[config.mk]
export PLATFORM = ihp-sg13g2
export DESIGN_NAME = seq_det_ctrl_flat
export DESIGN_NICKNAME = d
export VERILOG_FILES = /design/src/rtl/seq_det_pkg.sv /design/src/rtl/seq_det_ctrl_if.sv /design/src/rtl/seq_match_core.sv /design/src/rtl/seq_det_ctrl.sv /design/src/flat_wrapper.sv
export SDC_FILE = /design/constraint.sdc
export NUM_CORES = 1
export LEC_CHECK = 0
export CORE_ASPECT_RATIO = 0.9
export CORE_MARGIN = 20
export CORE_UTILIZATION = 30
export CTS_BUF_LIST = sg13g2_buf_8 sg13g2_buf_16
export CTS_CLUSTER_DIAMETER = 50
export CTS_CLUSTER_SIZE = 4
export DETAILED_ROUTE_END_ITERATION = 10
export DONT_BUFFER_PORTS = 1
export MAX_ROUTING_LAYER = Metal4
export PLACE_DENSITY = 0.48
export SLEW_MARGIN = 20
export SYNTH_ARGS = -nofsm -noshare
export SYNTH_HDL_FRONTEND = slang
export SYNTH_HIERARCHICAL = 1
export SYNTH_SLANG_ARGS = --single-unit
[constraint.sdc]
create_clock -name clk -period 4.3 [get_ports clk]
set_clock_uncertainty 0.2 [all_clocks]
set_input_delay 0.645 -clock clk [delete_from_list [all_inputs] [get_ports clk]]
set_output_delay 0.645 -clock clk [all_outputs]
set_load 0.1 [all_outputs]
[src/rtl/seq_det_pkg.sv]
// Shared types, reset-default configuration and mask helper for the
// programmable serial pattern detector.
package seq_det_pkg;

  typedef enum logic {IDLE, RUN} state_t;

  localparam int                   MAX_PAT_W   = 32;
  localparam logic [MAX_PAT_W-1:0] DEF_PATTERN = 32'b1011;
  localparam int                   DEF_LEN     = 4;
  localparam logic                 DEF_OVERLAP = 1'b1;
  localparam int                   DEF_TARGET  = 1;
  localparam int                   DEF_TIMEOUT = 0;

  // Ones in the low len bit positions; pattern widths above MAX_PAT_W are unsupported.
  function automatic logic [MAX_PAT_W-1:0] len_mask(input int len);
    logic [MAX_PAT_W-1:0] m;
    for (int i = 0; i < MAX_PAT_W; i++) m[i] = (i < len);
    return m;
  endfunction

endpackage

[src/rtl/seq_det_ctrl_if.sv]
// Control/CSR and serial-stream bundle between a master and the detector.
interface seq_det_ctrl_if #(
  parameter int PAT_W = 8,
  parameter int CNT_W = 8,
  parameter int TO_W  = 16,
  parameter int LEN_W = $clog2(PAT_W) + 1
);

  logic             cfg_we;
  logic [PAT_W-1:0] cfg_pattern;
  logic [LEN_W-1:0] cfg_len;
  logic             cfg_overlap;
  logic [CNT_W-1:0] cfg_target;
  logic [TO_W-1:0]  cfg_timeout;
  logic             start;
  logic             abort;
  logic             din_vld;
  logic             din;
  logic             busy;
  logic             match;
  logic [CNT_W-1:0] match_cnt;
  logic             done;
  logic             timeout;
  logic             cfg_err;

  modport master (
    output cfg_we, cfg_pattern, cfg_len, cfg_overlap, cfg_target, cfg_timeout,
    output start, abort, din_vld, din,
    input  busy, match, match_cnt, done, timeout, cfg_err
  );

  modport slave (
    input  cfg_we, cfg_pattern, cfg_len, cfg_overlap, cfg_target, cfg_timeout,
    input  start, abort, din_vld, din,
    output busy, match, match_cnt, done, timeout, cfg_err
  );

endinterface

[src/rtl/seq_match_core.sv]
// Bit-serial matcher: history shift register, saturating fill count and a
// masked compare of the post-shift history against the pattern.
module seq_match_core
  import seq_det_pkg::*;
#(
  parameter int PAT_W = 8,
  parameter int LEN_W = $clog2(PAT_W) + 1
) (
  input  logic             clk,
  input  logic             rst,
  input  logic             shift_en,
  input  logic             clr,
  input  logic             din,
  input  logic [PAT_W-1:0] pattern,
  input  logic [LEN_W-1:0] len,
  input  logic             overlap,
  output logic             hit
);

  // The oldest bit would leave the window before it is ever compared, so only PAT_W-1 are kept.
  logic [PAT_W-2:0]     hist;
  logic [PAT_W-1:0]     hist_nxt;
  logic [LEN_W-1:0]     fill;
  logic [LEN_W-1:0]     fill_nxt;
  logic [MAX_PAT_W-1:0] diff;

  always_comb begin
    hist_nxt = {hist, din};
    fill_nxt = (fill >= LEN_W'(PAT_W)) ? fill : fill + 1'b1;
    diff     = MAX_PAT_W'(hist_nxt ^ pattern) & len_mask(int'(len));
    hit      = shift_en && (fill_nxt >= len) && (diff == '0);
  end

  always_ff @(posedge clk) begin
    if (rst || clr) begin
      hist <= '0;
      fill <= '0;
    end else if (shift_en) begin
      hist <= hist_nxt[PAT_W-2:0];
      fill <= (hit && !overlap) ? '0 : fill_nxt;
    end
  end

endmodule

[src/rtl/seq_det_ctrl.sv]
// Run controller for the serial pattern matcher: config registers, IDLE/RUN
// sequencing, match/timeout counters and registered output pulses.
module seq_det_ctrl
  import seq_det_pkg::*;
#(
  parameter int PAT_W = 8,
  parameter int CNT_W = 8,
  parameter int TO_W  = 16
) (
  input  logic           clk,
  input  logic           rst,
  seq_det_ctrl_if.slave  bus
);

  localparam int LEN_W = $clog2(PAT_W) + 1;

  state_t           state;
  state_t           state_nxt;
  logic [PAT_W-1:0] pattern_q;
  logic [LEN_W-1:0] len_q;
  logic [LEN_W-1:0] len_eff;
  logic             overlap_q;
  logic [CNT_W-1:0] target_q;
  logic [CNT_W-1:0] target_eff;
  logic [TO_W-1:0]  timeout_q;
  logic [TO_W-1:0]  to_cnt;
  logic [CNT_W-1:0] match_cnt_q;
  logic             cfg_legal;
  logic             accept;
  logic             reject;
  logic             shift_en;
  logic             hit;
  logic             match_nxt;
  logic             done_nxt;
  logic             timeout_nxt;
  logic             busy_q;
  logic             match_q;
  logic             done_q;
  logic             timeout_q_pulse;
  logic             cfg_err_q;

  assign shift_en = (state == RUN) && !bus.abort && bus.din_vld;

  seq_match_core #(
    .PAT_W (PAT_W),
    .LEN_W (LEN_W)
  ) u_core (
    .clk      (clk),
    .rst      (rst),
    .shift_en (shift_en),
    .clr      (accept),
    .din      (bus.din),
    .pattern  (pattern_q),
    .len      (len_q),
    .overlap  (overlap_q),
    .hit      (hit)
  );

  always_ff @(posedge clk) begin
    if (rst) state <= IDLE;
    else     state <= state_nxt;
  end

  // A start in the same cycle as a config write is judged against the new values.
  always_comb begin
    state_nxt   = state;
    accept      = 1'b0;
    reject      = 1'b0;
    match_nxt   = 1'b0;
    done_nxt    = 1'b0;
    timeout_nxt = 1'b0;
    len_eff     = bus.cfg_we ? bus.cfg_len    : len_q;
    target_eff  = bus.cfg_we ? bus.cfg_target : target_q;
    cfg_legal   = (len_eff >= LEN_W'(2)) && (len_eff <= LEN_W'(PAT_W)) && (target_eff != '0);
    case (state)
      IDLE: begin
        if (bus.start) begin
          if (cfg_legal) begin
            accept    = 1'b1;
            state_nxt = RUN;
          end else begin
            reject = 1'b1;
          end
        end
      end
      RUN: begin
        if (bus.abort) begin
          state_nxt = IDLE;
        end else begin
          match_nxt = hit;
          if (hit && ((match_cnt_q + 1'b1) == target_q)) begin
            done_nxt  = 1'b1;
            state_nxt = IDLE;
          end else if ((timeout_q != '0) && (to_cnt == (timeout_q - 1'b1))) begin
            timeout_nxt = 1'b1;
            state_nxt   = IDLE;
          end
        end
      end
      default: state_nxt = IDLE;
    endcase
  end

  always_ff @(posedge clk) begin
    if (rst) begin
      pattern_q       <= DEF_PATTERN[PAT_W-1:0];
      len_q           <= LEN_W'(DEF_LEN);
      overlap_q       <= DEF_OVERLAP;
      target_q        <= CNT_W'(DEF_TARGET);
      timeout_q       <= TO_W'(DEF_TIMEOUT);
      match_cnt_q     <= '0;
      to_cnt          <= '0;
      busy_q          <= 1'b0;
      match_q         <= 1'b0;
      done_q          <= 1'b0;
      timeout_q_pulse <= 1'b0;
      cfg_err_q       <= 1'b0;
    end else begin
      if ((state == IDLE) && bus.cfg_we) begin
        pattern_q <= bus.cfg_pattern;
        len_q     <= bus.cfg_len;
        overlap_q <= bus.cfg_overlap;
        target_q  <= bus.cfg_target;
        timeout_q <= bus.cfg_timeout;
      end
      if (accept) begin
        match_cnt_q <= '0;
        to_cnt      <= '0;
      end else if (state == RUN) begin
        to_cnt <= to_cnt + 1'b1;
        if (match_nxt) match_cnt_q <= match_cnt_q + 1'b1;
      end
      busy_q          <= (state_nxt == RUN);
      match_q         <= match_nxt;
      done_q          <= done_nxt;
      timeout_q_pulse <= timeout_nxt;
      cfg_err_q       <= reject;
    end
  end

  assign bus.busy      = busy_q;
  assign bus.match     = match_q;
  assign bus.match_cnt = match_cnt_q;
  assign bus.done      = done_q;
  assign bus.timeout   = timeout_q_pulse;
  assign bus.cfg_err   = cfg_err_q;

endmodule

[src/flat_wrapper.sv]
// flat-port wrapper written by rule: the top's interface ports become plain ports
module seq_det_ctrl_flat import seq_det_pkg::*;
#(
  parameter int PAT_W = 8,
  parameter int CNT_W = 8,
  parameter int TO_W  = 16
)
  (clk, rst, bus_cfg_we, bus_cfg_pattern, bus_cfg_len, bus_cfg_overlap, bus_cfg_target, bus_cfg_timeout, bus_start, bus_abort, bus_din_vld, bus_din, bus_busy, bus_match, bus_match_cnt, bus_done, bus_timeout, bus_cfg_err);
  seq_det_ctrl_if #(.PAT_W(PAT_W), .CNT_W(CNT_W), .TO_W(TO_W)) bus_i ();
  input  logic clk;
  input  logic rst;
  input wire logic [$bits(bus_i.cfg_we)-1:0] bus_cfg_we;
  input wire logic [$bits(bus_i.cfg_pattern)-1:0] bus_cfg_pattern;
  input wire logic [$bits(bus_i.cfg_len)-1:0] bus_cfg_len;
  input wire logic [$bits(bus_i.cfg_overlap)-1:0] bus_cfg_overlap;
  input wire logic [$bits(bus_i.cfg_target)-1:0] bus_cfg_target;
  input wire logic [$bits(bus_i.cfg_timeout)-1:0] bus_cfg_timeout;
  input wire logic [$bits(bus_i.start)-1:0] bus_start;
  input wire logic [$bits(bus_i.abort)-1:0] bus_abort;
  input wire logic [$bits(bus_i.din_vld)-1:0] bus_din_vld;
  input wire logic [$bits(bus_i.din)-1:0] bus_din;
  output wire logic [$bits(bus_i.busy)-1:0] bus_busy;
  output wire logic [$bits(bus_i.match)-1:0] bus_match;
  output wire logic [$bits(bus_i.match_cnt)-1:0] bus_match_cnt;
  output wire logic [$bits(bus_i.done)-1:0] bus_done;
  output wire logic [$bits(bus_i.timeout)-1:0] bus_timeout;
  output wire logic [$bits(bus_i.cfg_err)-1:0] bus_cfg_err;
  assign bus_i.cfg_we = bus_cfg_we;
  assign bus_i.cfg_pattern = bus_cfg_pattern;
  assign bus_i.cfg_len = bus_cfg_len;
  assign bus_i.cfg_overlap = bus_cfg_overlap;
  assign bus_i.cfg_target = bus_cfg_target;
  assign bus_i.cfg_timeout = bus_cfg_timeout;
  assign bus_i.start = bus_start;
  assign bus_i.abort = bus_abort;
  assign bus_i.din_vld = bus_din_vld;
  assign bus_i.din = bus_din;
  assign bus_busy = bus_i.busy;
  assign bus_match = bus_i.match;
  assign bus_match_cnt = bus_i.match_cnt;
  assign bus_done = bus_i.done;
  assign bus_timeout = bus_i.timeout;
  assign bus_cfg_err = bus_i.cfg_err;
  seq_det_ctrl #(.PAT_W(PAT_W), .CNT_W(CNT_W), .TO_W(TO_W)) u_core (.clk(clk), .rst(rst), .bus(bus_i));
endmodule
Word-level counts from Yosys, hierarchy flattened
Cells that the tools add are included.
{"block": "totals", "latch_bits": 0, "n_memories": 0, "ram_bits": 0, "mem_bits_ro": 0, "regBits": 77}
{"block": "op_classes", "div_mod_pow": 0, "mul": 0, "reduce_logical": 21, "n_addsub": 4, "mux": 16, "eq_ne": 2, "n_lt_le_gt_ge": 19, "n_shift": 0, "n_bitwise": 4}
{"op": "logical NOT 32 bit", "count": 1}
{"op": "< comparator 4 bit, first input constant", "count": 7}
{"op": "adder 16 x 1 -> 16 bit, second input constant", "count": 1}
{"op": "== test 16 bit", "count": 1}
{"op": "< comparator 3 x 4 -> 1 bit, first input constant", "count": 4}
{"op": "nonzero test 16 bit", "count": 1}
{"op": "subtractor 16 x 1 -> 16 bit, second input constant", "count": 1}
{"op": "bitwise AND 8 x 15 -> 15 bit", "count": 1}
{"op": "2-to-1 mux 4 bit", "count": 3}
{"op": "2-to-1 mux 1 bit", "count": 11}
{"op": "logical AND 1 bit", "count": 10}
{"op": "adder 8 x 1 -> 8 bit, second input constant", "count": 1}
{"op": "== test 8 bit", "count": 1}
{"op": "< comparator 1 x 4 -> 1 bit, first input constant", "count": 2}
{"op": "< comparator 2 x 4 -> 1 bit, first input constant", "count": 2}
{"op": "2-to-1 mux 8 bit", "count": 1}
{"op": "nonzero test 8 bit", "count": 1}
{"op": "XOR 8 bit", "count": 1}
{"op": "OR reduction 3 bit", "count": 2}
{"op": "adder 4 x 1 -> 4 bit, second input constant", "count": 1}
{"op": "greater-or-equal comparator 4 x 2 -> 1 bit, second input constant", "count": 1}
{"op": "greater-or-equal comparator 4 bit", "count": 1}
{"op": "greater-or-equal comparator 4 bit, second input constant", "count": 1}
{"op": "<= comparator 4 bit, second input constant", "count": 1}
{"op": "other kinds (7)", "count": 9}

Longest topological paths before layout
Gate-level depths: netlist (run 1).
{"block": "depth", "ltp_word": 9, "ltp_mapped": 15}

Cells and area by module
Netlist (run 1), hierarchy kept.
{"mod": "seq_det_ctrl", "cells_per_inst": 434, "n_inst": 1, "seq_area_each_um2": 3233.3, "area_each_um2": 6883.7}
{"mod": "seq_match_core", "cells_per_inst": 101, "n_inst": 1, "seq_area_each_um2": 538.9, "area_each_um2": 1418.8}

Worst setup path before layout (run 1)
No wires, ideal clock.
{"block": "synth_path", "kind": "register to register", "from": "register u_core/bus.busy (netlist name)", "to": "register u_core.match_cnt_q[7] (netlist: u_core/bus.match_cnt[7])", "path_stages_with_launch": 16, "setup_slack_ps": 1751, "n_path_buf": 3, "synth_period_minus_slack_ps": 2549, "arrival_time_ps": 2225, "cell_sequence": "dfrbpq_1 buf_4 nor2b_1 and2_1 buf_4 inv_1 a21oi_1 o21ai_1 nor4_1 nand3b_1 buf_1 nor3_1 and2_1 nand2_1 xor2_1 nor2_1"}
{"element": "end signal, assigned", "line_no": "seq_det_ctrl.sv:131", "source": "if (match_nxt) match_cnt_q <= match_cnt_q + 1'b1;"}
{"element": "end, declared", "line_no": "seq_det_ctrl.sv:27", "source": "logic [CNT_W-1:0] match_cnt_q;"}

Worst setup path in the final report (run 1)
{"block": "layout_path", "from": "input port bus_abort", "to": "register u_core.match_cnt_q[7] (netlist: u_core/bus.match_cnt[7])"}
{"block": "layout_between", "elab_chain_cells": 8}
{"element": "start, declared", "line_no": "flat_wrapper.sv:19", "source": "input wire logic [$bits(bus_i.abort)-1:0] bus_abort;"}
{"element": "logical NOT 1 bit", "line_no": "seq_det_ctrl.sv:42", "source": "assign shift_en = (state == RUN) && !bus.abort && bus.din_vld;"}
{"element": "logical AND 1 bit (2 in series)", "line_no": "seq_det_ctrl.sv:42"}
{"element": "net u_core.shift_en", "line_no": "seq_det_ctrl.sv:31", "source": "logic shift_en;"}
{"element": "logical AND 1 bit (2 in series)", "line_no": "seq_match_core.sv:31", "source": "hit = shift_en && (fill_nxt >= len) && (diff == '0);"}
{"element": "net u_core.hit", "line_no": "seq_det_ctrl.sv:32", "source": "logic hit;"}
{"element": "2-to-1 mux 1 bit", "line_no": "seq_det_ctrl.sv:87", "source": "if (bus.abort) begin"}
{"element": "2-to-1 mux 1 bit", "line_no": "seq_det_ctrl.sv:75", "source": "case (state)"}
{"element": "AND reduction 2 bit (no source line)"}
The timed path passes the listed nets, and every way through them passes these cells.
A chain may end at the register's enable or synchronous reset.

==> flow_metrics.env, run 1 <==
export IMPL_dp_cells=592
export IMPL_final_layout_size_suffix_gt1_share_pct=4.248
export IMPL_utilization_pct=34.49
export IMPL_num_rows=41
export IMPL_netlist_top_cells_count="nand2_1 (97), dfrbpq_1 (77), a21oi_1 (55)"
export IMPL_cp_max_fo=7
export IMPL_ys_flop_type="dfrbpq_1"
export IMPL_regArea_sq_mm=0.003772
export IMPL_ys_warn_count=5
export IMPL_yosysTopAreaCell="dfrbpq_1"
export IMPL_gr_total_overflow=0
export IMPL_whs_endpoint="u_core/pattern_q[6]$_SDFFE_PP0P_"
export IMPL_slew_headroom_pct=75.74
export IMPL_die_h_um=197.8
export IMPL_preCtsSetupSlack_ps=1401
export IMPL_peakVddDrop_uv=10920
export IMPL_grt_first_pass_wirelength_um=23930
export IMPL_rsz0062_at_grt="false"
export IMPL_final_hold_viol_count=0
export IMPL_multi_input_area_sq_mm=0.004055
export IMPL_startpoint_type="input port"
export IMPL_worstHoldStart="u_core/pattern_q[6]$_SDFFE_PP0P_"
export IMPL_wl_um=15210
export IMPL_end_kind="flip-flop"
export IMPL_drv_fanout=1
export IMPL_postRouteAntennaNets=0
export IMPL_root_buffer="buf_8"
export IMPL_remaining_drc_errors=0
export IMPL_clk_pin_slew_ps=30
export IMPL_r2r_cells=12
export IMPL_cts_setup_buffers=0
export IMPL_areaGrowthSynthToFinish_pct=12.78
export IMPL_required_ps=4270
export IMPL_finalNonFillerCells=612
export IMPL_nFillCells=1786
export IMPL_rrSetupSlack_ps=1780
export IMPL_tap_cells=0
export IMPL_timing_fmax_mhz=396.6
export IMPL_switching_share_pct=17.27
export IMPL_fin_ws_ps=1779
export IMPL_ios=57
export IMPL_pwr_share_comb_pct=6.6
export IMPL_dr_pass1_iters=4
export IMPL_cts_resized=0
export IMPL_cts_buffers=17
export IMPL_antenna_found_initial=0
export IMPL_fp_coreArea_sq_mm=0.02715
export IMPL_htreeDepth=4
export IMPL_arrival_ps=2490
export IMPL_first_global_vias=3659
export IMPL_seqPwrFrac_pct=52.2
export IMPL_ctsHoldBuffers=0
export IMPL_dieWidth_um=215.4
export IMPL_netlist_area_sq_mm=0.008303
export IMPL_hp_class="reg2reg"
export IMPL_cts_num_sinks=77
export IMPL_min_period_ps=2521
export IMPL_yosys_area_top_type_share_pct=45.43
export IMPL_status="complete, but fails checks"
export IMPL_layout_worst_path_cycle_share_pct=58.64
export IMPL_viasPerCell=5.779
export IMPL_fin_hold_ws_ps=102.3
export IMPL_cts_tree="done"
export IMPL_synth_area_leaders="dfrbpq_1 (45%), nand2_1 (8.5%), a21oi_1 (6.0%)"
export IMPL_synth_seq_cells=77
export IMPL_syn_area_per_cell_sq_um=15.52
export IMPL_die_area_sq_mm=0.04260
export IMPL_grt_use_total_pct=6.927
export IMPL_final_max_slew_violation_count=0
export IMPL_drtIter0Drc=134
export IMPL_io_buffers=0
export IMPL_ctsLongestPathBuffers=2
export IMPL_routedWlPerCell_um=24.85
export IMPL_place_gp_congestion=0.6019
export IMPL_internal_power_w=0.001606
export IMPL_diodes=0
export IMPL_hold_depth=2
export IMPL_num_vias=3537
export IMPL_netlist_instances=535
export IMPL_max_cap_violations=0
export IMPL_grt_max_degree=44
export IMPL_reg2reg_from="u_core/len_q[1]$_SDFFE_PP0P_"
export IMPL_setup_tns_ps=0
export IMPL_power_leakage_nw=1145
export IMPL_start_util_pct=30.58
export IMPL_dp_hpwl_um=11970
export IMPL_clk_latency_ps=300
export IMPL_rr_endpoint="u_core/bus.match_cnt[7]$_SDFFE_PP0P_"
export IMPL_synth_most_common_cell="nand2_1"
export IMPL_setup_violations=0
export IMPL_path_class="in2reg"
export IMPL_layout_nets=655
export IMPL_synth_cell_types=36
export IMPL_switchingPower_w=0.0003355
export IMPL_violations="fanout limit"
export IMPL_ys_seq_area_share_pct=45.43
export IMPL_tightest_slew_ps=608.4
export IMPL_cellPowerDensity_mw_per_mm2=207.4
export IMPL_power_share_clock_pct=41.2
-- per-layer routing --
metal / routed length, um / track usage [%] / vias to the layer above
Metal5: 0 / - / -
Metal4: 321 / 0.1341 / 0
Metal3: 6671 / 8.162 / 62
Metal2: 8215 / 12.17 / 1556
Metal1: - / - / 1919
-- power by group through the flow --
stage	sequential, W	combinational (W)	clock [W]
finish	0.00101	0.000129	0.000800
global route	0.00102	0.000147	0.000847
CTS	0.00101	0.000129	0.000820
detailed placement	0.00102	0.000129	0
global placement	0.00102	0.000127	0
floorplan	0.00102	0.000114	0
-- registers in the layout, summed over array words and instances, names as in the netlist, 4 cells and up --
signal,cells
u_core/target_q,8
u_core/pattern_q,8
u_core/len_q,4
u_core/timeout_q,16
u_core/u_core/hist,7
u_core/bus.match_cnt,8
u_core/u_core/fill,4
u_core/to_cnt,16
-- final cells by class --
class / instances / share of cell area, %
tie cells: 77 / 5.968
clock inverters: 3 / 0.1744
repair buffers: 21 / 1.628
inverters: 11 / 0.6394
multi-input cells: 406 / 43.31
flip-flops and latches: 77 / 40.28
clock buffers: 17 / 8.002
-- how the worst max path moves through the flow --
stage | from | to | slack (ps) | cells past startpoint
after floorplan | u_core/bus.busy$_SDFF_PP0_ | u_core/bus.match_cnt[7]$_SDFFE_PP0P_ | 1750 | 15
after global placement | bus_abort | u_core/bus.match_cnt[7]$_SDFFE_PP0P_ | 1480 | 12
after detailed placement | bus_abort | u_core/bus.match_cnt[7]$_SDFFE_PP0P_ | 1400 | 12
after CTS | bus_abort | u_core/bus.match_cnt[7]$_SDFFE_PP0P_ | 1750 | 12
after global routing | u_core/len_q[1]$_SDFFE_PP0P_ | u_core/bus.match_cnt[7]$_SDFFE_PP0P_ | 1440 | 12
final | bus_abort | u_core/bus.match_cnt[7]$_SDFFE_PP0P_ | 1780 | 12
-- cell families after synthesis --
logic type | share of synthesized area (%)
AO/OA/AOI/OAI | 9.417
XOR/XNOR | 9.790
buffers and inverters | 5.551
flip-flops | 45.43
multiplexers | 2.404
other | 0.1748
AND/OR/NAND/NOR | 27.23
-- per-stage QoR --
step / area, sq um / power, W
global placement: 8598 / 0.001148
CTS: 9364 / 0.001963
detailed placement: 8598 / 0.001151
finish: 9364 / 0.001943
floorplan: 8847 / 0.001129
global route: 9364 / 0.002010
-- layout by cell type, fill, tap and decap left out, types with 16 or more instances in the layout --
master and count:
o21ai_1 16, dfrbpq_1 77, xnor2_1 26, buf_16 16, tiehi 77, buf_1 21, nor2_1 39, xor2_1 30
nor4_1 16, a21oi_1 55, nor2b_1 20, nand2_1 97
-- critical path, cell delays in order --
cell and delay [ps]:
nor2b_1 140, and2_1 150, inv_1 40, a21oi_1 70, o21ai_1 80, nor4_1 330, nand3b_1 390, nor3_1 230
and2_1 150, nand2_1 70, xor2_1 120, nor2_1 70
No activity file was read; power rests on OpenSTA's default activity.
==> run 2: changes to the inputs <==
--- a/config.mk
+++ b/config.mk
@@ -14,7 +14,7 @@
 export DETAILED_ROUTE_END_ITERATION = 10
 export DONT_BUFFER_PORTS = 1
 export MAX_ROUTING_LAYER = Metal4
-export PLACE_DENSITY = 0.48
+export PLACE_DENSITY = 0.5
 export SLEW_MARGIN = 20
 export SYNTH_ARGS = -nofsm -noshare
 export SYNTH_HDL_FRONTEND = slang
==> constraint.sdc (replaced) <==
create_clock -name clk -period 2.1 [get_ports clk]
set_clock_uncertainty 0.2 [all_clocks]
set_input_delay 0.315 -clock clk [delete_from_list [all_inputs] [get_ports clk]]
set_output_delay 0.315 -clock clk [all_outputs]
set_load 0.1 [all_outputs]
==> flow_metrics.env, run 2 (synthesis results as in run 1) <==
export IMPL_status="complete, but fails checks"
export IMPL_violations="fanout limit"
export IMPL_max_cap_violations=0
export IMPL_final_hold_viol_count=0
export IMPL_arrival_ps=1860
export IMPL_place_gp_congestion=0.5992
export IMPL_routedWlPerCell_um=24.23
export IMPL_io_buffers=0
export IMPL_reg2reg_from="u_core/u_core/fill[1]$_SDFFE_PP0P_"
export IMPL_die_area_sq_mm=0.04260
export IMPL_dp_hpwl_um=12240
export IMPL_root_buffer="buf_8"
export IMPL_hp_class="in2reg"
export IMPL_layout_worst_path_cycle_share_pct=89.59
export IMPL_grt_use_total_pct=7.348
export IMPL_end_kind="flip-flop"
export IMPL_areaGrowthSynthToFinish_pct=22.79
export IMPL_cellPowerDensity_mw_per_mm2=400.2
export IMPL_layout_nets=711
export IMPL_wl_um=16480
export IMPL_finalNonFillerCells=680
export IMPL_utilization_pct=37.55
export IMPL_nFillCells=1747
export IMPL_final_max_slew_violation_count=0
export IMPL_cts_tree="done"
export IMPL_rsz0062_at_grt="false"
export IMPL_cp_max_fo=7
export IMPL_num_rows=41
export IMPL_setup_tns_ps=0
export IMPL_tightest_slew_ps=494.1
export IMPL_dr_pass1_iters=4
export IMPL_multi_input_area_sq_mm=0.004077
export IMPL_postRouteAntennaNets=0
export IMPL_slew_headroom_pct=80.29
export IMPL_metal2Wirelength_um=9309
export IMPL_cts_buffers=17
export IMPL_reg_top3="u_core/timeout_q (16), u_core/to_cnt (16)"
export IMPL_dp_cells=603
export IMPL_clk_pin_slew_ps=30
export IMPL_startpoint_type="flip-flop"
export IMPL_startpoint="u_core/u_core/fill[1]$_SDFFE_PP0P_"
export IMPL_required_ps=2080
export IMPL_wl_metal4_um=156
export IMPL_grt_first_pass_wirelength_um=25730
export IMPL_diodes=0
export IMPL_antenna_found_initial=0
export IMPL_clk_latency_ps=300
export IMPL_power_leakage_nw=1104
export IMPL_drv_fanout=1
export IMPL_start_util_pct=30.58
export IMPL_die_h_um=197.8
export IMPL_drtIter0Drc=169
export IMPL_min_period_ps=1881
export IMPL_fp_coreArea_sq_mm=0.02715
export IMPL_setup_violations=0
export IMPL_ios=57
export IMPL_first_global_vias=3864
export IMPL_htreeDepth=4
export IMPL_cts_num_sinks=77
export IMPL_rrSetupSlack_ps=220
export IMPL_path_class="reg2reg"
export IMPL_regArea_sq_mm=0.003774
export IMPL_timing_fmax_mhz=531.5
export IMPL_gr_total_overflow=0
export IMPL_peakVddDrop_uv=6233
export IMPL_totalPowerFinal_w=0.004080
export IMPL_worstHoldStart="bus_cfg_pattern[0]"
export IMPL_num_vias=3691
export IMPL_grt_max_degree=41
export IMPL_remaining_drc_errors=0
export IMPL_final_common_cell="nand2_1"
export IMPL_final_cell_mix="nand2_1 (97), tiehi (77), dfrbpq_1 (76)"
export IMPL_tap_cells=0
export IMPL_final_layout_size_suffix_gt1_share_pct=4.853
export IMPL_dieWidth_um=215.4
export IMPL_cts_resized=0
export IMPL_viasPerCell=5.428
export IMPL_route_metal3_wl_um=7013
export IMPL_ctsLongestPathBuffers=2
==> run 2: cell count changes in the layout (fill, tap and decap cells not counted), moves of 2 or more <==
cell,change
buf_2,+2
inv_1,+11
dlygate4sd3_1,+36
buf_1,+18
==> run 2: cell type report <==
cell class,instances,area share [%]
Multi-Input combinational cell,406,39.99
Clock inverter,15,0.8009
Tie cell,77,5.481
Inverter,11,0.6407
Timing Repair Buffer,77,8.720
Sequential cell,77,37.02
Clock buffer,17,7.350
==> run 2: through the flow <==
stage / setup slack [ps] / instance area (sq um) / hold slack [ps]
6_report: 218.5 / 10200 / 20.46
5_1_grt: 2.749 / 10200 / 12.63
4_1_cts: 142.0 / 10130 / 2.454
3_5_place_dp: 133.1 / 8711 / 101.7
3_3_place_gp: 178.9 / 8711 / 98.64
2_1_floorplan: 1.276 / 8896 / 85.46
==> run 2: what timing repair did <==
action / 4_1_cts / 5_1_grt
setup endpoints to repair: 0 / 1
hold endpoints to repair: 41 / 0
setup buffers: 0 / 2
hold buffers: 36 / 0
==> run 2: per-layer routing <==
metal	GRT usage [%]	up-vias	part of all wire, %
Metal3	8.203	36	43
Metal1	-	2052	-
Metal5	-	-	0
Metal4	0	0	0.95
Metal2	13.62	1603	56
==> run 2: worst paths after layout <==
check	end	depth (start not counted)
min reg2reg	u_core/pattern_q[6]$_SDFFE_PP0P_	2
max	u_core/bus.match_cnt[7]$_SDFFE_PP0P_	11
min	u_core/pattern_q[0]$_SDFFE_PP1P_	2
max reg2reg	u_core/bus.match_cnt[7]$_SDFFE_PP0P_	11
==> run 2: power by group <==
part	internal [W]	switching [W]
Clock	0.00116	0.000522
Combinational	0.000150	0.000169
Sequential	0.00203	0.0000431
Total	0.00335	0.000733
==> run 2: critical path, stage by stage (launching register included) <==
cell and delay, ps:
dfrbpq_1 250, nor2b_1 140, nor4_1 70, nor4_1 140, a221oi_1 100, nor4_2 230
nand3b_1 170, nor3_2 110, and2_1 140, nand2_1 70, xor2_1 100, nor2_1 60
==> run 3: changes to the inputs <==
--- a/config.mk
+++ b/config.mk
@@ -13,8 +13,8 @@
 export CTS_CLUSTER_SIZE = 4
 export DETAILED_ROUTE_END_ITERATION = 10
 export DONT_BUFFER_PORTS = 1
+export GPL_TIMING_DRIVEN = 0
 export MAX_ROUTING_LAYER = Metal4
-export PLACE_DENSITY = 0.5
 export SLEW_MARGIN = 20
 export SYNTH_ARGS = -nofsm -noshare
 export SYNTH_HDL_FRONTEND = slang
==> flow_metrics.env, run 3 (synthesis results as in run 1) <==
export IMPL_dieWidth_um=215.4
export IMPL_drtIter0Drc=140
export IMPL_setup_violations=11
export IMPL_drv_fanout=1
export IMPL_internal_power_w=0.003377
export IMPL_preCtsSetupSlack_ps=-897.4
export IMPL_layout_worst_path_cycle_share_pct=108.7
export IMPL_htreeDepth=4
export IMPL_postRouteAntennaNets=0
export IMPL_max_cap_violations=0
export IMPL_path_class="reg2reg"
export IMPL_hold_depth=2
export IMPL_seqPwrFrac_pct=50.2
export IMPL_design_area_sq_mm=0.01075
export IMPL_grt_first_pass_wirelength_um=26370
export IMPL_final_hold_viol_count=0
export IMPL_routedWlPerCell_um=24.01
export IMPL_worstHoldStart="bus_cfg_target[0]"
export IMPL_cts_buffers=17
export IMPL_required_ps=2070
export IMPL_grt_use_total_pct=7.659
export IMPL_startpoint_type="flip-flop"
export IMPL_io_buffers=0
export IMPL_final_layout_size_suffix_gt1_share_pct=7.576
export IMPL_place_area_sq_mm=0.009048
export IMPL_violations="fanout limit, setup timing"
export IMPL_clk_latency_ps=290
export IMPL_hp_class="in2reg"
export IMPL_peakVddDrop_uv=14500
export IMPL_remaining_drc_errors=0
export IMPL_end_kind="flip-flop"
export IMPL_dp_hpwl_um=13150
export IMPL_areaGrowthSynthToFinish_pct=29.48
export IMPL_min_period_ps=2283
export IMPL_place_gp_congestion=0.6220
export IMPL_fin_ws_ps=-182.7
export IMPL_tap_cells=0
export IMPL_arrival_ps=2250
export IMPL_final_cell_mix="nand2_1 (95), tiehi (77), dfrbpq_1 (76)"
export IMPL_antenna_found_initial=0
export IMPL_max_stage_delay_ps=340
export IMPL_num_rows=41
export IMPL_power_leakage_nw=1081
export IMPL_start_util_pct=30.58
export IMPL_ios=57
export IMPL_fp_coreArea_sq_mm=0.02715
export IMPL_switchingPower_w=0.0007457
export IMPL_final_common_cell="nand2_1"
export IMPL_fin_hold_ws_ps=22.85
export IMPL_dr_pass1_iters=5
export IMPL_whs_endpoint="u_core/target_q[0]$_SDFFE_PP1P_"
export IMPL_status="complete, but fails checks"
export IMPL_cts_num_sinks=77
export IMPL_slew_headroom_pct=78.94
export IMPL_cellPowerDensity_mw_per_mm2=383.6
export IMPL_tightest_slew_ps=528.1
export IMPL_cts_tree="done"
export IMPL_num_vias=3871
export IMPL_pwr_share_comb_pct=9.1
export IMPL_setup_tns_ps=-980.3
export IMPL_ctsLongestPathBuffers=2
export IMPL_die_area_sq_mm=0.04260
export IMPL_r2r_cells=16
export IMPL_rsz0062_at_grt="true"
export IMPL_startpoint="u_core/bus.busy$_SDFF_PP0_"
export IMPL_crit_slowest_cell="dfrbpq_2"
export IMPL_diodes=0
export IMPL_cp_max_fo=3
export IMPL_final_max_slew_violation_count=0
export IMPL_die_h_um=197.8
export IMPL_rr_endpoint="u_core/bus.match_cnt[7]$_SDFFE_PP0P_"
export IMPL_layout_nets=757
export IMPL_path_cells="buf_8 > buf_16 > nor2b_2 > and2_1 > buf_8 > inv_8 > a21oi_2 > o21ai_1 > nor4_2 > nand3b_1 > buf_4 > nor3_2 > and2_1 > nand2_2 > xor2_1 > nor2_1"
export IMPL_wl_um=17430
export IMPL_reg_top3="u_core/timeout_q (16), u_core/to_cnt (16)"
export IMPL_timing_fmax_mhz=438.1
export IMPL_root_buffer="buf_8"
export IMPL_gr_total_overflow=0
export IMPL_grt_max_degree=17
export IMPL_clk_pin_slew_ps=30
export IMPL_first_global_vias=3980
export IMPL_rrSetupSlack_ps=-180
export IMPL_utilization_pct=39.59
export IMPL_power_share_clock_pct=40.7
export IMPL_reg2reg_from="u_core/bus.busy$_SDFF_PP0_"
export IMPL_switching_share_pct=18.08
export IMPL_viasPerCell=5.332
## run 3: final cells by class
type                    instances  area, sq um
clock buffers                  17        749.3
multi-input cells             406         4099
flip-flops and latches         77         3774
clock inverters                15        81.65
fillers                      1719        16400
plain buffers                  39        426.4
tie cells                      77        558.8
repair buffers                 84        988.8
inverters                      11        72.58
## run 3: timing repair
item / in CTS / in global routing
hold endpoints to repair: 36 / 1
setup buffers: 12 / 25
gates cloned: 0 / 0
pin swaps: 6 / 4
resized for setup: 17 / 2
setup endpoints to repair: 16 / 26
hold buffers: 36 / 1
## run 3: power groups by stage
stage               registers, W  logic (W)  clock network (W)
finish                   0.00207   0.000374            0.00168
global placement         0.00209   0.000288                  0
floorplan                0.00208   0.000236                  0
CTS                      0.00207   0.000368            0.00171
detailed placement       0.00209   0.000310                  0
global route             0.00207   0.000413            0.00178
## run 3: critical path, delay by kind of cell, from the launching register on
kind	cells	cell delay, ps
flip-flops	1	340
XOR/XNOR	1	120
AO/OA/AOI/OAI	2	130
AND/OR/NAND/NOR	8	960
buffers and inverters	5	410
## run 3: worst max-delay path by stage
| stage | cells after the start | end |
|---|---|---|
| after CTS | 18 | u_core/bus.match_cnt[7]$_SDFFE_PP0P_ |
| after detailed placement | 18 | u_core/bus.match_cnt[7]$_SDFFE_PP0P_ |
| final | 16 | u_core/bus.match_cnt[7]$_SDFFE_PP0P_ |
| after global routing | 16 | u_core/bus.match_cnt[7]$_SDFFE_PP0P_ |
| after floorplan | 15 | u_core/bus.match_cnt[7]$_SDFFE_PP0P_ |
| after global placement | 15 | u_core/bus.match_cnt[7]$_SDFFE_PP0P_ |
## run 3: layer usage
layer	up-vias	global-route usage, %	wire length (um)
Metal2	1698	12.25	8658
Metal1	2141	-	-
Metal4	0	0	156
Metal5	-	-	0
Metal3	32	10.10	8619
## run 3: per-stage QoR
stage          power [W]  cells
6_report        0.004124    726
5_1_grt         0.004262    726
2_1_floorplan   0.002316    610
3_3_place_gp    0.002377    610
3_5_place_dp    0.002396    631
4_1_cts         0.004148    711
